File: config.mk
export PLATFORM = ihp-sg13g2
export DESIGN_NAME = anita_deadtime_scaler_bank
export DESIGN_NICKNAME = d
export VERILOG_FILES = /design/src/rtl/anita_scaler_pkg.sv /design/src/rtl/anita_deadtime_channel.sv /design/src/rtl/anita_deadtime_scaler_bank.sv
export SDC_FILE = /design/constraint.sdc
export NUM_CORES = 1
export LEC_CHECK = 0
export ABC_AREA = 1
export BUFFER_PORTS_ARGS = -buffer_cell sg13g2_buf_2
export CORE_ASPECT_RATIO = 1.2
export CORE_UTILIZATION = 30
export CTS_CLUSTER_DIAMETER = 30
export DETAILED_ROUTE_END_ITERATION = 12
export GPL_TIMING_DRIVEN = 0
export PLACE_DENSITY = 0.56
export SYNTH_ARGS = -nofsm -noshare
export SYNTH_HDL_FRONTEND = slang
export SYNTH_HIERARCHICAL = 1
export SYNTH_SLANG_ARGS = --single-unit
File: constraint.sdc
create_clock -name clk250_i -period 2.8 [get_ports clk250_i]
set_clock_uncertainty 0.15 [all_clocks]
set_input_delay 0.42 -clock clk250_i [delete_from_list [all_inputs] [get_ports clk250_i]]
set_output_delay 0.42 -clock clk250_i [all_outputs]
set_load 0.02 [all_outputs]
File: src/rtl/anita_scaler_pkg.sv
// Shared types and helpers for the ANITA deadtime scaler bank.
package anita_scaler_pkg;

  typedef enum logic {
    MODE_LEVEL = 1'b0,
    MODE_EDGE  = 1'b1
  } mode_e;

  // Exponent of the reported scaler LSB, in counted events.
  function automatic int scaler_lsb_exp(input int prescale_bits, input int cnt_bits,
                                        input int out_bits);
    return prescale_bits + cnt_bits - out_bits;
  endfunction

endpackage

File: src/rtl/anita_deadtime_channel.sv
// One deadtime channel: edge detect, interval mode, prescaler, saturating
// accumulator and the per-second latch of its top bits.
module anita_deadtime_channel
  import anita_scaler_pkg::*;
#(
  parameter int PRESCALE_BITS = 5,
  parameter int CNT_BITS      = 23,
  parameter int OUT_BITS      = 16
) (
  input  logic                clk250_i,
  input  logic                rst_i,
  input  logic                dead_i,
  input  logic                mode_i,
  input  logic                pps_i,
  output logic [OUT_BITS-1:0] scaler_o,
  output logic                ovf_o
);

  logic                     dead_q;
  mode_e                    mode_q;
  logic [PRESCALE_BITS-1:0] presc;
  logic [CNT_BITS-1:0]      cnt;
  logic                     ovf_acc;
  logic                     evt;

  always_comb begin
    evt = (mode_q == MODE_EDGE) ? (dead_i & ~dead_q) : dead_i;
  end

  // NOTE: all state uses non-blocking assignments so every register samples
  // the pre-edge values, e.g. the latch below sees cnt before its clear.
  always_ff @(posedge clk250_i) begin
    if (rst_i) begin
      dead_q   <= 1'b0;
      mode_q   <= MODE_LEVEL;
      presc    <= '0;
      cnt      <= '0;
      ovf_acc  <= 1'b0;
      scaler_o <= '0;
      ovf_o    <= 1'b0;
    end else begin
      dead_q <= dead_i;
      if (pps_i) begin
        // Interval boundary wins; an event in this cycle is dropped.
        scaler_o <= cnt[CNT_BITS-1 -: OUT_BITS];
        ovf_o    <= ovf_acc;
        presc    <= '0;
        cnt      <= '0;
        ovf_acc  <= 1'b0;
        mode_q   <= mode_e'(mode_i);
      end else if (evt) begin
        presc <= presc + PRESCALE_BITS'(1);
        if (&presc) begin
          if (&cnt) ovf_acc <= 1'b1;
          else      cnt     <= cnt + CNT_BITS'(1);
        end
      end
    end
  end

endmodule

File: src/rtl/anita_deadtime_scaler_bank.sv
// NCH-channel deadtime/occupancy scaler bank latched on PPS, clk250 domain.
module anita_deadtime_scaler_bank #(
  parameter int NCH           = 4,
  parameter int PRESCALE_BITS = 5,
  parameter int CNT_BITS      = 23,
  parameter int OUT_BITS      = 16
) (
  input  logic                    clk250_i,
  input  logic                    rst_i,
  input  logic [NCH-1:0]          dead_i,
  input  logic [NCH-1:0]          mode_i,
  input  logic                    pps_i,
  output logic [NCH*OUT_BITS-1:0] scaler_o,
  output logic [NCH-1:0]          ovf_o,
  output logic                    valid_o
);

  for (genvar k = 0; k < NCH; k++) begin : g_ch
    anita_deadtime_channel #(
      .PRESCALE_BITS(PRESCALE_BITS),
      .CNT_BITS     (CNT_BITS),
      .OUT_BITS     (OUT_BITS)
    ) u_ch (
      .clk250_i(clk250_i),
      .rst_i   (rst_i),
      .dead_i  (dead_i[k]),
      .mode_i  (mode_i[k]),
      .pps_i   (pps_i),
      .scaler_o(scaler_o[k*OUT_BITS +: OUT_BITS]),
      .ovf_o   (ovf_o[k])
    );
  end

  always_ff @(posedge clk250_i) begin
    if (rst_i) valid_o <= 1'b0;
    else       valid_o <= pps_i;
  end

endmodule
Yosys cells after proc, flatten, opt, wreduce, memory -nomap -nowiden
Cells that the tools add are included.

storage, ports and cells
  flip-flop bits (word level) = 193
  input port bits = 11
  output and inout bits = 69
  word-level logic and storage cells = 66

cells by class
  add/subtract/negate cells = 8
  multiplexer cells = 4
  bitwise logic cells = 12
  reduce and logical (&&, ||, !) cells = 13

operator list
  cell                                                             count
  29-bit AND reduction                                             4
  23-bit by 1-bit adder with 23-bit output, second input constant  4
  23-bit AND reduction                                             4
  7-bit AND reduction                                              4
  5-bit by 1-bit adder with 5-bit output, second input constant    4
  1-bit NOT                                                        8
  1-bit AND                                                        4
  1-bit 2-to-1 mux                                                 4
  2-bit OR reduction                                               1

Depth between registers and ports, before layout
Gate-level depths: netlist of the first run.

  word-level depth = 4
  gate-level depth with buffers = 17
  depth with buffers taken out = 16

By module
The synthesis of the first run kept the hierarchy.

modules (own cells, without submodules)
  module                                     instances  cells each  area an instance (sq um)  seq. area each (sq um)
  anita_deadtime_channel (g_ch[0].u_ch ...)  3          268         4,242.1                   2,351.5
  anita_deadtime_channel (g_ch[3].u_ch)      1          287         4,352.7                   2,351.5
  anita_deadtime_scaler_bank                 1          4           74.4                      49.0

Least setup slack after synthesis of the first run
Ideal clock, no wire load.

  path kind = input port to flip-flop
  start point = in dead_i[3]
  end point = reg g_ch[3].u_ch.ovf_acc
  library setup time = 0.127 ns
  arrival time = 1.451 ns
  required time = 2.523 ns
  path slack = 1.072 ns
  cell stages on the path = 15
  path buffers = 1
  path through = inv_1 -> a21oi_1 -> nand2_1 -> inv_1 -> nand2_1 -> inv_1 -> nand2_1 -> inv_1 -> nand2_1 -> inv_1 -> nand2_1 -> inv_1 -> buf_1 -> nand4_1 -> a21oi_1

on the way
  cells in the longest elaborated chain, start to end = 3

ends and longest elaborated chain
  item                              line                              RTL
  start, declared                   anita_deadtime_scaler_bank.sv:10  input logic [NCH-1:0] dead_i,
  1-bit AND                         anita_deadtime_channel.sv:27      evt = (mode_q == MODE_EDGE) ? (dead_i & ~dead_q) : dead_i;
  1-bit 2-to-1 mux *                anita_deadtime_channel.sv:27
  29-bit AND reduction (no line) *  -
  end signal, assigned              anita_deadtime_channel.sv:38      ovf_acc <= 1'b0;
  end signal, assigned              anita_deadtime_channel.sv:49      ovf_acc <= 1'b0;
  end signal, assigned              anita_deadtime_channel.sv:54      if (&cnt) ovf_acc <= 1'b1;
  end, declared                     anita_deadtime_channel.sv:23      logic ovf_acc;

Every way passes the cells marked *; elsewhere a longest branch is shown, timed or not.
A chain may end at the register's enable or synchronous reset.

Worst setup path in the final report of the first run
  start point = reg g_ch[0].u_ch.cnt[0]
  end point = reg g_ch[0].u_ch.cnt[12]

on the way
  cells in the longest elaborated chain, start to end = 3
  elaborated cells between the ends (all ways) = 4
  classes of those cells = 1 x add/sub; 1 x bitwise; 2 x reduce/logical

ends and longest elaborated chain
  item                                                                              line                          RTL
  start, declared                                                                   anita_deadtime_channel.sv:22  logic [CNT_BITS-1:0] cnt;
  start signal, assigned                                                            anita_deadtime_channel.sv:55  else cnt <= cnt + CNT_BITS'(1);
  branches (longest 3 deep; another with 23-bit by 1-bit adder with 23-bit output)  -

Several ways; the timed one is not identified.

==> results of run 1 <==
-- final cells by class --
cell class / count / area, µm²
plain buffers: 40 / 426.4
clock buffers: 49 / 1504
clock inverters: 1 / 5.443
fillers: 3606 / 34920
inverters: 164 / 910.8
multi-input cells: 693 / 6325
flip-flops and latches: 193 / 9455
tie cells: 193 / 1401
repair buffers: 127 / 1065
-- cell families (layout without fill, tap and decap cells) --
| group | Yosys count | in the layout | synth area share |
|---|---|---|---|
| DFF | 193 | 193 | 0.5512 |
| xor gates and xnor gates | 30 | 30 | 0.02539 |
| and+or+nand+nor | 412 | 412 | 0.2017 |
| AOI/OAI and AO/OA | 251 | 251 | 0.1416 |
| other | 5 | 193 | 0.002116 |
| buffers and inverters | 204 | 381 | 0.07796 |
-- cell usage after synthesis, drive strengths merged --
cell type,count,share of area
a21oi,155,0.091
buf,40,0.025
dfrbpq,193,0.55
inv,164,0.053
nand2,184,0.085
nand2b,6,0.0032
nand3,30,0.016
nand3b,1,0.00074
nand4,18,0.011
nor2,112,0.049
nor2b,20,0.011
nor3,38,0.021
nor4,3,0.0038
o21ai,96,0.051
tiehi,5,0.0021
xnor2,23,0.019
xor2,7,0.0059
-- power groups by stage --
stage	Sequential, µW	Clock [µW]	Combinational [µW]
floorplan	3870	0	104
CTS	3810	2640	225
global route	3810	2770	255
detailed placement	3850	0	224
global placement	3850	0	208
finish	3810	2580	222
-- how the worst max path moves through the flow --
stage	end	from	depth (start not counted)
final	g_ch[0].u_ch/cnt[12]$_SDFFE_PP0P_	g_ch[0].u_ch/cnt[0]$_SDFFE_PP0P_	12
after global routing	g_ch[0].u_ch/cnt[12]$_SDFFE_PP0P_	g_ch[0].u_ch/cnt[0]$_SDFFE_PP0P_	12
after CTS	g_ch[0].u_ch/cnt[12]$_SDFFE_PP0P_	g_ch[0].u_ch/cnt[0]$_SDFFE_PP0P_	12
after detailed placement	g_ch[2].u_ch/cnt[10]$_SDFFE_PP0P_	dead_i[2]	18
after global placement	g_ch[3].u_ch/ovf_acc$_SDFFE_PP0P_	dead_i[3]	16
after floorplan	g_ch[3].u_ch/ovf_acc$_SDFFE_PP0P_	dead_i[3]	15
-- sequential cells by signal, summed over array words and instances (netlist names) --
| register | flops |
|---|---|
| g_ch.u_ch/ovf_acc | 4 |
| g_ch.u_ch/dead_q | 4 |
| valid_o | 1 |
| g_ch.u_ch/cnt | 92 |
| g_ch.u_ch/mode_q | 4 |
| g_ch.u_ch/ovf_o | 4 |
| g_ch.u_ch/scaler_o | 64 |
| g_ch.u_ch/presc | 20 |
-- stage by stage --
stage,setup slack (ps),instances,util,total power (µW)
floorplan,1072,1283,-,3972
global placement,655.0,1362,0.3434,4054
detailed placement,238.8,1410,0.3496,4071
CTS,302.3,1460,0.3766,6677
global route,58.35,1460,0.3766,6836
finish,313.9,1460,0.3766,6615
-- worst max-delay path, stage by stage, from the launching register on --
cell and delay [ps]:
dfrbpq_1 210, nand2_2 100, nor2_2 130, nand4_1 320, nor4_2 200, nand4_1 320, nand2_2 220, inv_4 50
buf_1 180, buf_8 130, buf_1 180, nand2_1 100, a21oi_2 70
-- layer usage --
metal,part of all wire,routed length (µm)
Metal3,0.41,13160
Metal2,0.57,18110
Metal4,0.015,473
Metal5,0,0
-- cell usage in the layout (no fill, tap or decap) --
cell type,count
nor2_1,103
nor3_2,3
inv_2,1
inv_1,161
nand4_1,18
nor4_2,3
a21oi_2,28
nor2b_2,3
nand2_2,33
nand2b_1,6
nor3_1,35
buf_8,40
xor2_1,7
dfrbpq_1,193
a21oi_1,127
tiehi,193
buf_2,83
xnor2_1,23
buf_4,2
inv_4,3
buf_16,16
nor2b_1,17
buf_1,75
o21ai_1,96
nand3b_1,1
nand2_1,151
nor2_2,9
nand3_1,30
==> reports/summary.txt, run 1 <==
Resized cells post-CTS: 0
Reg power frac: 0.576
Clock Power Share: 0.390
CTS Buffer Depth: 3
layer with the highest usage: Metal2
fraction of layout cells with a size suffix above 1: 0.1534
Area Growth Syn to Fin: 22.96%
flop2flop setup slack: 310 ps
Avg Vias per Cell: 5.208
Least-Margin Pin Slew: 377.7 ps
Port Buf Inserts: 79
DIE AREA: 75210 µm²
Die Width: 253.3 µm
TritonCTS Buffers: 49
failing checks: max-fanout violations
VDD IR-drop max: 4.206 mV
Die Span Y: 296.9 µm
Pint: 5555 µW
min cycle time layout: 2486 ps
Leak: 2.261 µW
routed len/inst: 21.74 µm
Final #Nets: 1472
hold buffer count at cts: 0
CP required: 2900 ps
n_diodes: 0
placed cell area: 19580 µm²
Post-CTS Setup Inserts: 0
R2R Path End: g_ch[0].u_ch/cnt[12]$_SDFFE_PP0P_
outcome: complete, but fails checks
H-tree Lvls: 5
Rows: 68
Setup-failing EPs final: 0
# DRC: 0
Cell Pwr Density: 313.6 nW/µm²
number of antenna violations at the first check in global routing: 0
WHS Path Cells: 3
Yosys reg bits: 193
post-synthesis cell count: 1095
Worst Hold Endpoint: g_ch[2].u_ch/dead_q$_SDFF_PP0_
clk slew on worst S/H paths: 30 ps
DRT antenna net count: 0
first-pass GRT wire length: 50900 µm
global routing Metal3 resource utilization: 0.08661
CP Max Fanout: 8
MaxCap Viol Count: 0
Worst EP arrival: 2580 ps
mean cell area of the mapped netlist: 15.67 µm²
1st-iter DRT viols: 402
Pre-Repair DR Iteration Count: 4
RSZ-0062 raised after global routing: false
largest net degree at the start of global routing: 17
Psw: 1057 µW
final period utilization: 0.8879
GR Overflow Total: 0
total clock sinks: 193
Core Box Area: 56010 µm²
Worst Setup End Kind: flip-flop
Design Area, Final: 21090 µm²
Comb pwr share: 0.034
Vias: 7603
Hold WC Path Type: input port to flip-flop
Distinct cells, synth: 27
WHS: 55.14 ps
Hold Crit Start: dead_i[2]
Post-Syn Area: 17150 µm²
worst r2r src: g_ch[0].u_ch/cnt[0]$_SDFFE_PP0P_
Net Sw Frac: 0.1598
Final TNS setup: 0 ps
Setup CP Type: flip-flop to flip-flop
vias in the first global route: 7821
root buffer cell: buf_8
Post-Route WL: 31740 µm
IO Count: 80
hpwl dp: 24330 µm
max-fanout violation count: 1
slew margin rel.: 0.8494
Final GP Congestion: 0.4728
GR Layer Usage Metal2: 0.1491
Initial Util: 0.3062
Metal4 usage: 0
fmax: 0.4022 GHz
startpoint types: flip-flop
Fin. Hold Viols: 0
Clk Latency, worst-skew pair: 380 ps
CTS tree: done
Total GRT Usage: 0.05729
synth warn: 7
Slew Limit Fails: 0
Seq/Total Area, Yosys: 0.5512
tapcells inserted: 0
worst r2r path cells: 12
(Power assumes the default switching activity.)
==> run 2, diff against run 1 <==
Settings changed: CAP_MARGIN set to 20.
Clock period 2.8 ns to 2.5 ns, I/O delays scaled along.
==> run 2 against run 1 <==
Net effect:
- the flow still finishes with violations (max-fanout violations)
- power is 12% higher
- global-route usage hardly changed
- final cell count is 2.0% higher
- via count is 0.96% higher
- critical endpoint is now g_ch[2].u_ch/cnt[10]$_SDFFE_PP0P_
- largest cell class unchanged
- largest power group unchanged
- highest routed layer unchanged
==> reports/summary.txt, run 2 (synthesized netlist as in run 1, its figures left out) <==
outcome: complete, but fails checks
failing checks: max-fanout violations
tapcells inserted: 0 (unchanged)
Most common cell on crit path: nand2_1
final setup margin: 206.1 ps (-107.7 ps)
max reg flops: 92 (unchanged)
crit path max-delay cell type: dlygate4sd3_1
Hold Crit Start: mode_i[0]
most frequent cells in the layout: dfrbpq_1 (193), tiehi (193), inv_1 (161)
TritonCTS Buffers: 49 (unchanged)
Final TNS setup: 0 ps (unchanged)
RSZ-0062 raised after global routing: false
VDD IR-drop max: 4.709 mV (+12%)
Psw: 1182 µW (+12%)
most flop-heavy register: g_ch.u_ch/cnt
crit path cell chain: dlygate4sd3_1 > buf_2 > inv_1 > a21oi_1 > nand2_1 > inv_1 > nand2_1 > inv_1 > nand2_1 > inv_1 > nand2_1 > nor2b_2 > nand2_2 > inv_4 > buf_2 > buf_8 > buf_1 > nand2_1 > a21oi_2
Worst Setup End Kind: flip-flop
Least-Margin Pin Slew: 374.0 ps (-3.755 ps)
Leak: 2.246 µW (-0.66%)
max-fanout violation count: 1 (unchanged)
Rows: 68 (unchanged)
largest net degree at the start of global routing: 17 (unchanged)
Total GRT Usage: 0.05740 (+0.0001013)
H-tree Lvls: 5 (unchanged)
CP Max Fanout: 8 (unchanged)
routed len/inst: 21.59 µm (-0.70%)
Final GP Congestion: 0.4728 (unchanged)
slew margin rel.: 0.8509 (+0.001498)
Hold WC Path Type: input port to flip-flop
total clock sinks: 193 (unchanged)
Pwr Total: 7410 µW (+12%)
min cycle time layout: 2294 ps
CTS Buffer Depth: 3 (unchanged)
vias in the first global route: 7836 (+0.19%)
DIE AREA: 75210 µm² (unchanged)
GR Overflow Total: 0 (unchanged)
IO Count: 80 (unchanged)
Setup-failing EPs final: 0 (unchanged)
Pint: 6226 µW (+12%)
Regs by FF count: g_ch.u_ch/cnt: 92 flops, g_ch.u_ch/scaler_o: 64 flops, g_ch.u_ch/presc: 20 flops
number of antenna violations at the first check in global routing: 0 (unchanged)
final period utilization: 0.9175
Post-Layout Cell Count: 1489 (+2.0%)
fmax: 0.4359 GHz
Inst Count DP: 1410 (unchanged)
Reg power frac: 0.576 (about the same)
Clk Latency, worst-skew pair: 380 ps (about the same)
Area Growth Syn to Fin: 24.66%
Port Buf Inserts: 79 (unchanged)
fraction of layout cells with a size suffix above 1: 0.1551 (+0.001713)
Post-Route WL: 32150 µm (+1.3%)
Vias: 7676 (+0.96%)
pre-CTS setup slack: -16.15 ps (-255.0 ps)
Slew Limit Fails: 0 (unchanged)
CTS tree: done
worst r2r src: g_ch[2].u_ch/cnt[0]$_SDFFE_PP0P_
Clock Power Share: 0.389 (about the same)
n_diodes: 0 (unchanged)
Net Sw Frac: 0.1595 (-0.0003347)
Avg Vias per Cell: 5.155 (-1.0%)
Final #Nets: 1501 (+2.0%)
CP required: 2590 ps (-310 ps)
Die Width: 253.3 µm (unchanged)
Worst EP arrival: 2390 ps (-190 ps)
Pre-Repair DR Iteration Count: 5 (+1)
first-pass GRT wire length: 51000 µm (+0.21%)
1st-iter DRT viols: 385 (-4.2%)
Core Box Area: 56010 µm² (unchanged)
hpwl dp: 24330 µm (unchanged)
clk slew on worst S/H paths: 30 ps (about the same)
Comb pwr share: 0.034 (about the same)
post-layout util: 0.3817 (+0.005182)
worst setup path startpoint: dead_i[2]
peak per-stage delay on the critical path: 360 ps (+40 ps)
Die Span Y: 296.9 µm (unchanged)
DRT antenna net count: 0 (unchanged)
Initial Util: 0.3062 (unchanged)
root buffer cell: buf_8
MaxCap Viol Count: 0 (unchanged)
# DRC: 0 (unchanged)
Cell Pwr Density: 346.5 nW/µm² (+11%)
Fin. Hold Viols: 0 (unchanged)
Setup CP Type: input port to flip-flop
startpoint types: input port
# fillers: 3598 (-0.22%)
## run 2: cell count changes in the layout (fill, tap and decap cells not counted), sizes merged
cell,before,now
dlygate4sd3,0,5
buf,216,240
## run 2: path summary, 6_finish.rpt
| path | to | slack, ps | cells past startpoint |
|---|---|---|---|
| max reg2reg | g_ch[2].u_ch/cnt[10]$_SDFFE_PP0P_ | 280 | 12 |
| max | g_ch[2].u_ch/cnt[10]$_SDFFE_PP0P_ | 210 | 19 |
| min reg2reg | g_ch[2].u_ch/cnt[5]$_SDFFE_PP0P_ | 130 | 2 |
| min | g_ch[0].u_ch/mode_q$_SDFFE_PP0P_ | 40 | 3 |
## run 2: final cells by class
type | count | area [µm²] | share of cell area
Multi-Input combinational cell | 693 | 6325 | 0.2958
Clock buffer | 49 | 1504 | 0.07034
Timing Repair Buffer | 156 | 1355 | 0.06339
Inverter | 164 | 910.8 | 0.04260
Clock inverter | 1 | 5.443 | 0.0002546
Sequential cell | 193 | 9455 | 0.4422
Buffer | 40 | 426.4 | 0.01994
Tie cell | 193 | 1401 | 0.06551
## run 2: power groups by stage
stage	combinational [µW]	clock, µW	sequential (µW)
final	254	2890	4270
after global routing	290	3100	4270
after CTS	257	2960	4270
after detailed placement	251	0	4310
after global placement	233	0	4310
after floorplan	116	0	4330
## run 2: stage by stage
stage / area [µm²] / hold WS, ps
global placement: 19230 / 122.0
finish: 21380 / 35.31
floorplan: 18520 / 111.8
detailed placement: 19580 / 124.7
global route: 21380 / 19.30
CTS: 21170 / 3.469
## run 2: repair_timing
item / in CTS / in global routing
hold buffers: 5 / 0
setup endpoints to repair: 0 / 26
setup buffers: 0 / 24
hold endpoints to repair: 5 / 0
gates resized for setup: 0 / 2
## run 2: metal layers
metal / vias to the layer above / global-route usage / wire [µm]
Metal1: 4285 / - / -
Metal3: 86 / 0.08674 / 13330
Metal4: 0 / 0 / 504
Metal2: 3305 / 0.1494 / 18320
Metal5: - / 0 / 0
## run 2: critical path, delay by kind of cell
kind / cells / cell delay, ps
compound gates: 2 / 180
buf+inv: 10 / 1150
simple gates: 7 / 670
==> run 3, diff against run 2 <==
Settings changed: GPL_TIMING_DRIVEN 0 to 1.
==> run 3 against run 2 <==
Net effect:
- the run still ends with max-fanout violations unresolved
- sequential share of layout area grew 0.92 points
- critical path depth shrank 9
- hold slack gained 43 ps
- sequential power is essentially flat
- clock-buffer cell count is the same
- die area is the same
- register-to-register slack gained 90 ps
- combinational power shrank 5%
- wire length shrank 12%
- final cell count shrank 2.8%
- core utilization shrank 0.77 points
- critical path type is now flip-flop to flip-flop
==> reports/summary.txt, run 3 (synthesized netlist as in run 1, its figures left out) <==
outcome: complete, but fails checks
failing checks: max-fanout violations
VDD IR-drop max: 4.183 mV (-11%)
most frequent cells in the layout: dfrbpq_1 (193), tiehi (193), inv_1 (161)
tapcells inserted: 0 (unchanged)
CTS Buffer Depth: 3 (unchanged)
Post-Route WL: 28310 µm (-12%)
GR Overflow Total: 0 (unchanged)
Fin. Hold Viols: 0 (unchanged)
Final GP Congestion: 0.4793 (+1.4%)
total clock sinks: 193 (unchanged)
MaxCap Viol Count: 0 (unchanged)
worst r2r src: g_ch[0].u_ch/cnt[0]$_SDFFE_PP0P_
Final #Nets: 1460 (-2.7%)
root buffer cell: buf_8
Reg power frac: 0.580 (+0.004)
Core Box Area: 56010 µm² (unchanged)
area of the multi-input gates: 6325 µm² (unchanged)
Net Sw Frac: 0.1548 (-0.004626)
Clk Latency, worst-skew pair: 380 ps (about the same)
Total GRT Usage: 0.05170 (-0.005700)
clk slew on worst S/H paths: 30 ps (about the same)
Setup CP Type: flip-flop to flip-flop
Avg Vias per Cell: 5.092 (-1.2%)
post-layout util: 0.3740 (-0.007741)
CP required: 2610 ps (+20 ps)
Hold WC Path Type: input port to flip-flop
max-fanout violation count: 1 (unchanged)
Rows: 68 (unchanged)
Pint: 6226 µW (about the same)
fmax: 0.4698 GHz (+7.8%)
DIE AREA: 75210 µm² (unchanged)
slew margin rel.: 0.8654 (+0.01454)
DR WL Metal4: 137 µm (-73%)
Leak: 2.271 µW (+1.1%)
Slew Limit Fails: 0 (unchanged)
DR top layer: Metal4
H-tree Lvls: 5 (unchanged)
largest net degree at the start of global routing: 17 (unchanged)
Clock Power Share: 0.388 (about the same)
IO Count: 80 (unchanged)
DR WL Metal3: 11900 µm (-11%)
wl on Metal2: 16270 µm (-11%)
Resized cells post-CTS: 0 (unchanged)
Worst EP arrival: 2240 ps (-150 ps)
Comb pwr share: 0.033 (about the same)
Psw: 1141 µW (-3.4%)
Least-Margin Pin Slew: 337.5 ps (-36.46 ps)
FF/Latch Area: 9455 µm² (unchanged)
most flop-heavy register: g_ch.u_ch/cnt
Worst Setup End Kind: flip-flop
flop2flop setup slack: 370 ps (+90 ps)
Vias: 7373 (-3.9%)
number of antenna violations at the first check in global routing: 0 (unchanged)
n_diodes: 0 (unchanged)
1st-iter DRT viols: 281 (-27%)
startpoint types: flip-flop
vias in the first global route: 7687 (-1.9%)
max reg flops: 92 (unchanged)
Area Growth Syn to Fin: 22.13%
Die Width: 253.3 µm (unchanged)
final period utilization: 0.8515 (-0.06608)
Port Buf Inserts: 79 (unchanged)
Pre-Repair DR Iteration Count: 4 (-1)
fraction of layout cells with a size suffix above 1: 0.1499 (-0.005276)
# DRC: 0 (unchanged)
hpwl dp: 21440 µm (-12%)
Hold Crit Start: mode_i[1]
DRT antenna net count: 0 (unchanged)
CP Max Fanout: 8 (unchanged)
worst setup path startpoint: g_ch[0].u_ch/cnt[0]$_SDFFE_PP0P_
Setup-failing EPs final: 0 (unchanged)
min cycle time layout: 2129 ps (-165.2 ps)
CTS tree: done
Cell Pwr Density: 351.8 nW/µm² (+1.5%)
Final TNS setup: 0 ps (unchanged)
routed len/inst: 19.55 µm (-9.4%)
RSZ-0062 raised after global routing: false
WHS: 77.88 ps (+42.58 ps)
first-pass GRT wire length: 46660 µm (-8.5%)
Initial Util: 0.3062 (unchanged)
TritonCTS Buffers: 49 (unchanged)
Regs by FF count: g_ch.u_ch/cnt: 92 flops, g_ch.u_ch/scaler_o: 64 flops, g_ch.u_ch/presc: 20 flops
Die Span Y: 296.9 µm (unchanged)
# fillers: 3621 (+0.64%)
-- run 3: repair_timing --
| action | 4_1_cts | 5_1_grt |
|---|---|---|
| setup buffers | 0 | 0 |
| hold endpoints to repair | 6 | 1 |
| hold buffers | 6 | 1 |
-- run 3: path summary, 6_finish.rpt --
check,to,cells after the start
hold reg to reg,g_ch[2].u_ch/cnt[5]$_SDFFE_PP0P_,2
hold / removal,g_ch[1].u_ch/mode_q$_SDFFE_PP0P_,3
setup reg to reg,g_ch[0].u_ch/cnt[6]$_SDFFE_PP0P_,10
setup / recovery,g_ch[0].u_ch/cnt[6]$_SDFFE_PP0P_,10
-- run 3: power by group through the flow --
stage | Clock (µW) | Sequential, µW | Combinational, µW
5_1_grt | 3070 | 4270 | 277
4_1_cts | 2940 | 4270 | 242
2_1_floorplan | 0 | 4330 | 116
6_report | 2860 | 4270 | 241
3_5_place_dp | 0 | 4310 | 235
3_3_place_gp | 0 | 4310 | 234
-- run 3: final cells by class --
class | count | share of cell area
sequential | 193 | 0.4513
timing repair buffer | 155 | 0.06435
multi-input combinational | 693 | 0.3019
clock inverter | 1 | 0.0002598
tie | 193 | 0.06686
clock buffer | 49 | 0.07180
inverter | 164 | 0.04348
-- run 3: metrics by stage --
stage,cells,power (µW),worst slack [ps],area (µm²)
after floorplan,1283,4449,816.9,18520
after global placement,1391,4542,393.1,19330
after detailed placement,1391,4544,363.4,19330
after CTS,1447,7449,336.7,20930
after global routing,1448,7618,139.5,20950
final,1448,7369,371.4,20950
-- run 3: metal layers --
metal	GRT usage	vias up
Metal2	0.1314	3139
Metal1	-	4190
Metal3	0.08059	44
Metal4	0	0
Metal5	0	-
-- run 3: critical path, stage by stage, from the launching register on --
cell	delay, ps
dfrbpq_1	200
nand2_2	90
nor2_2	130
nand4_1	220
nor4_2	170
nand4_1	290
nand2_2	210
buf_1	230
buf_1	170
nand2_2	60
a21oi_2	70
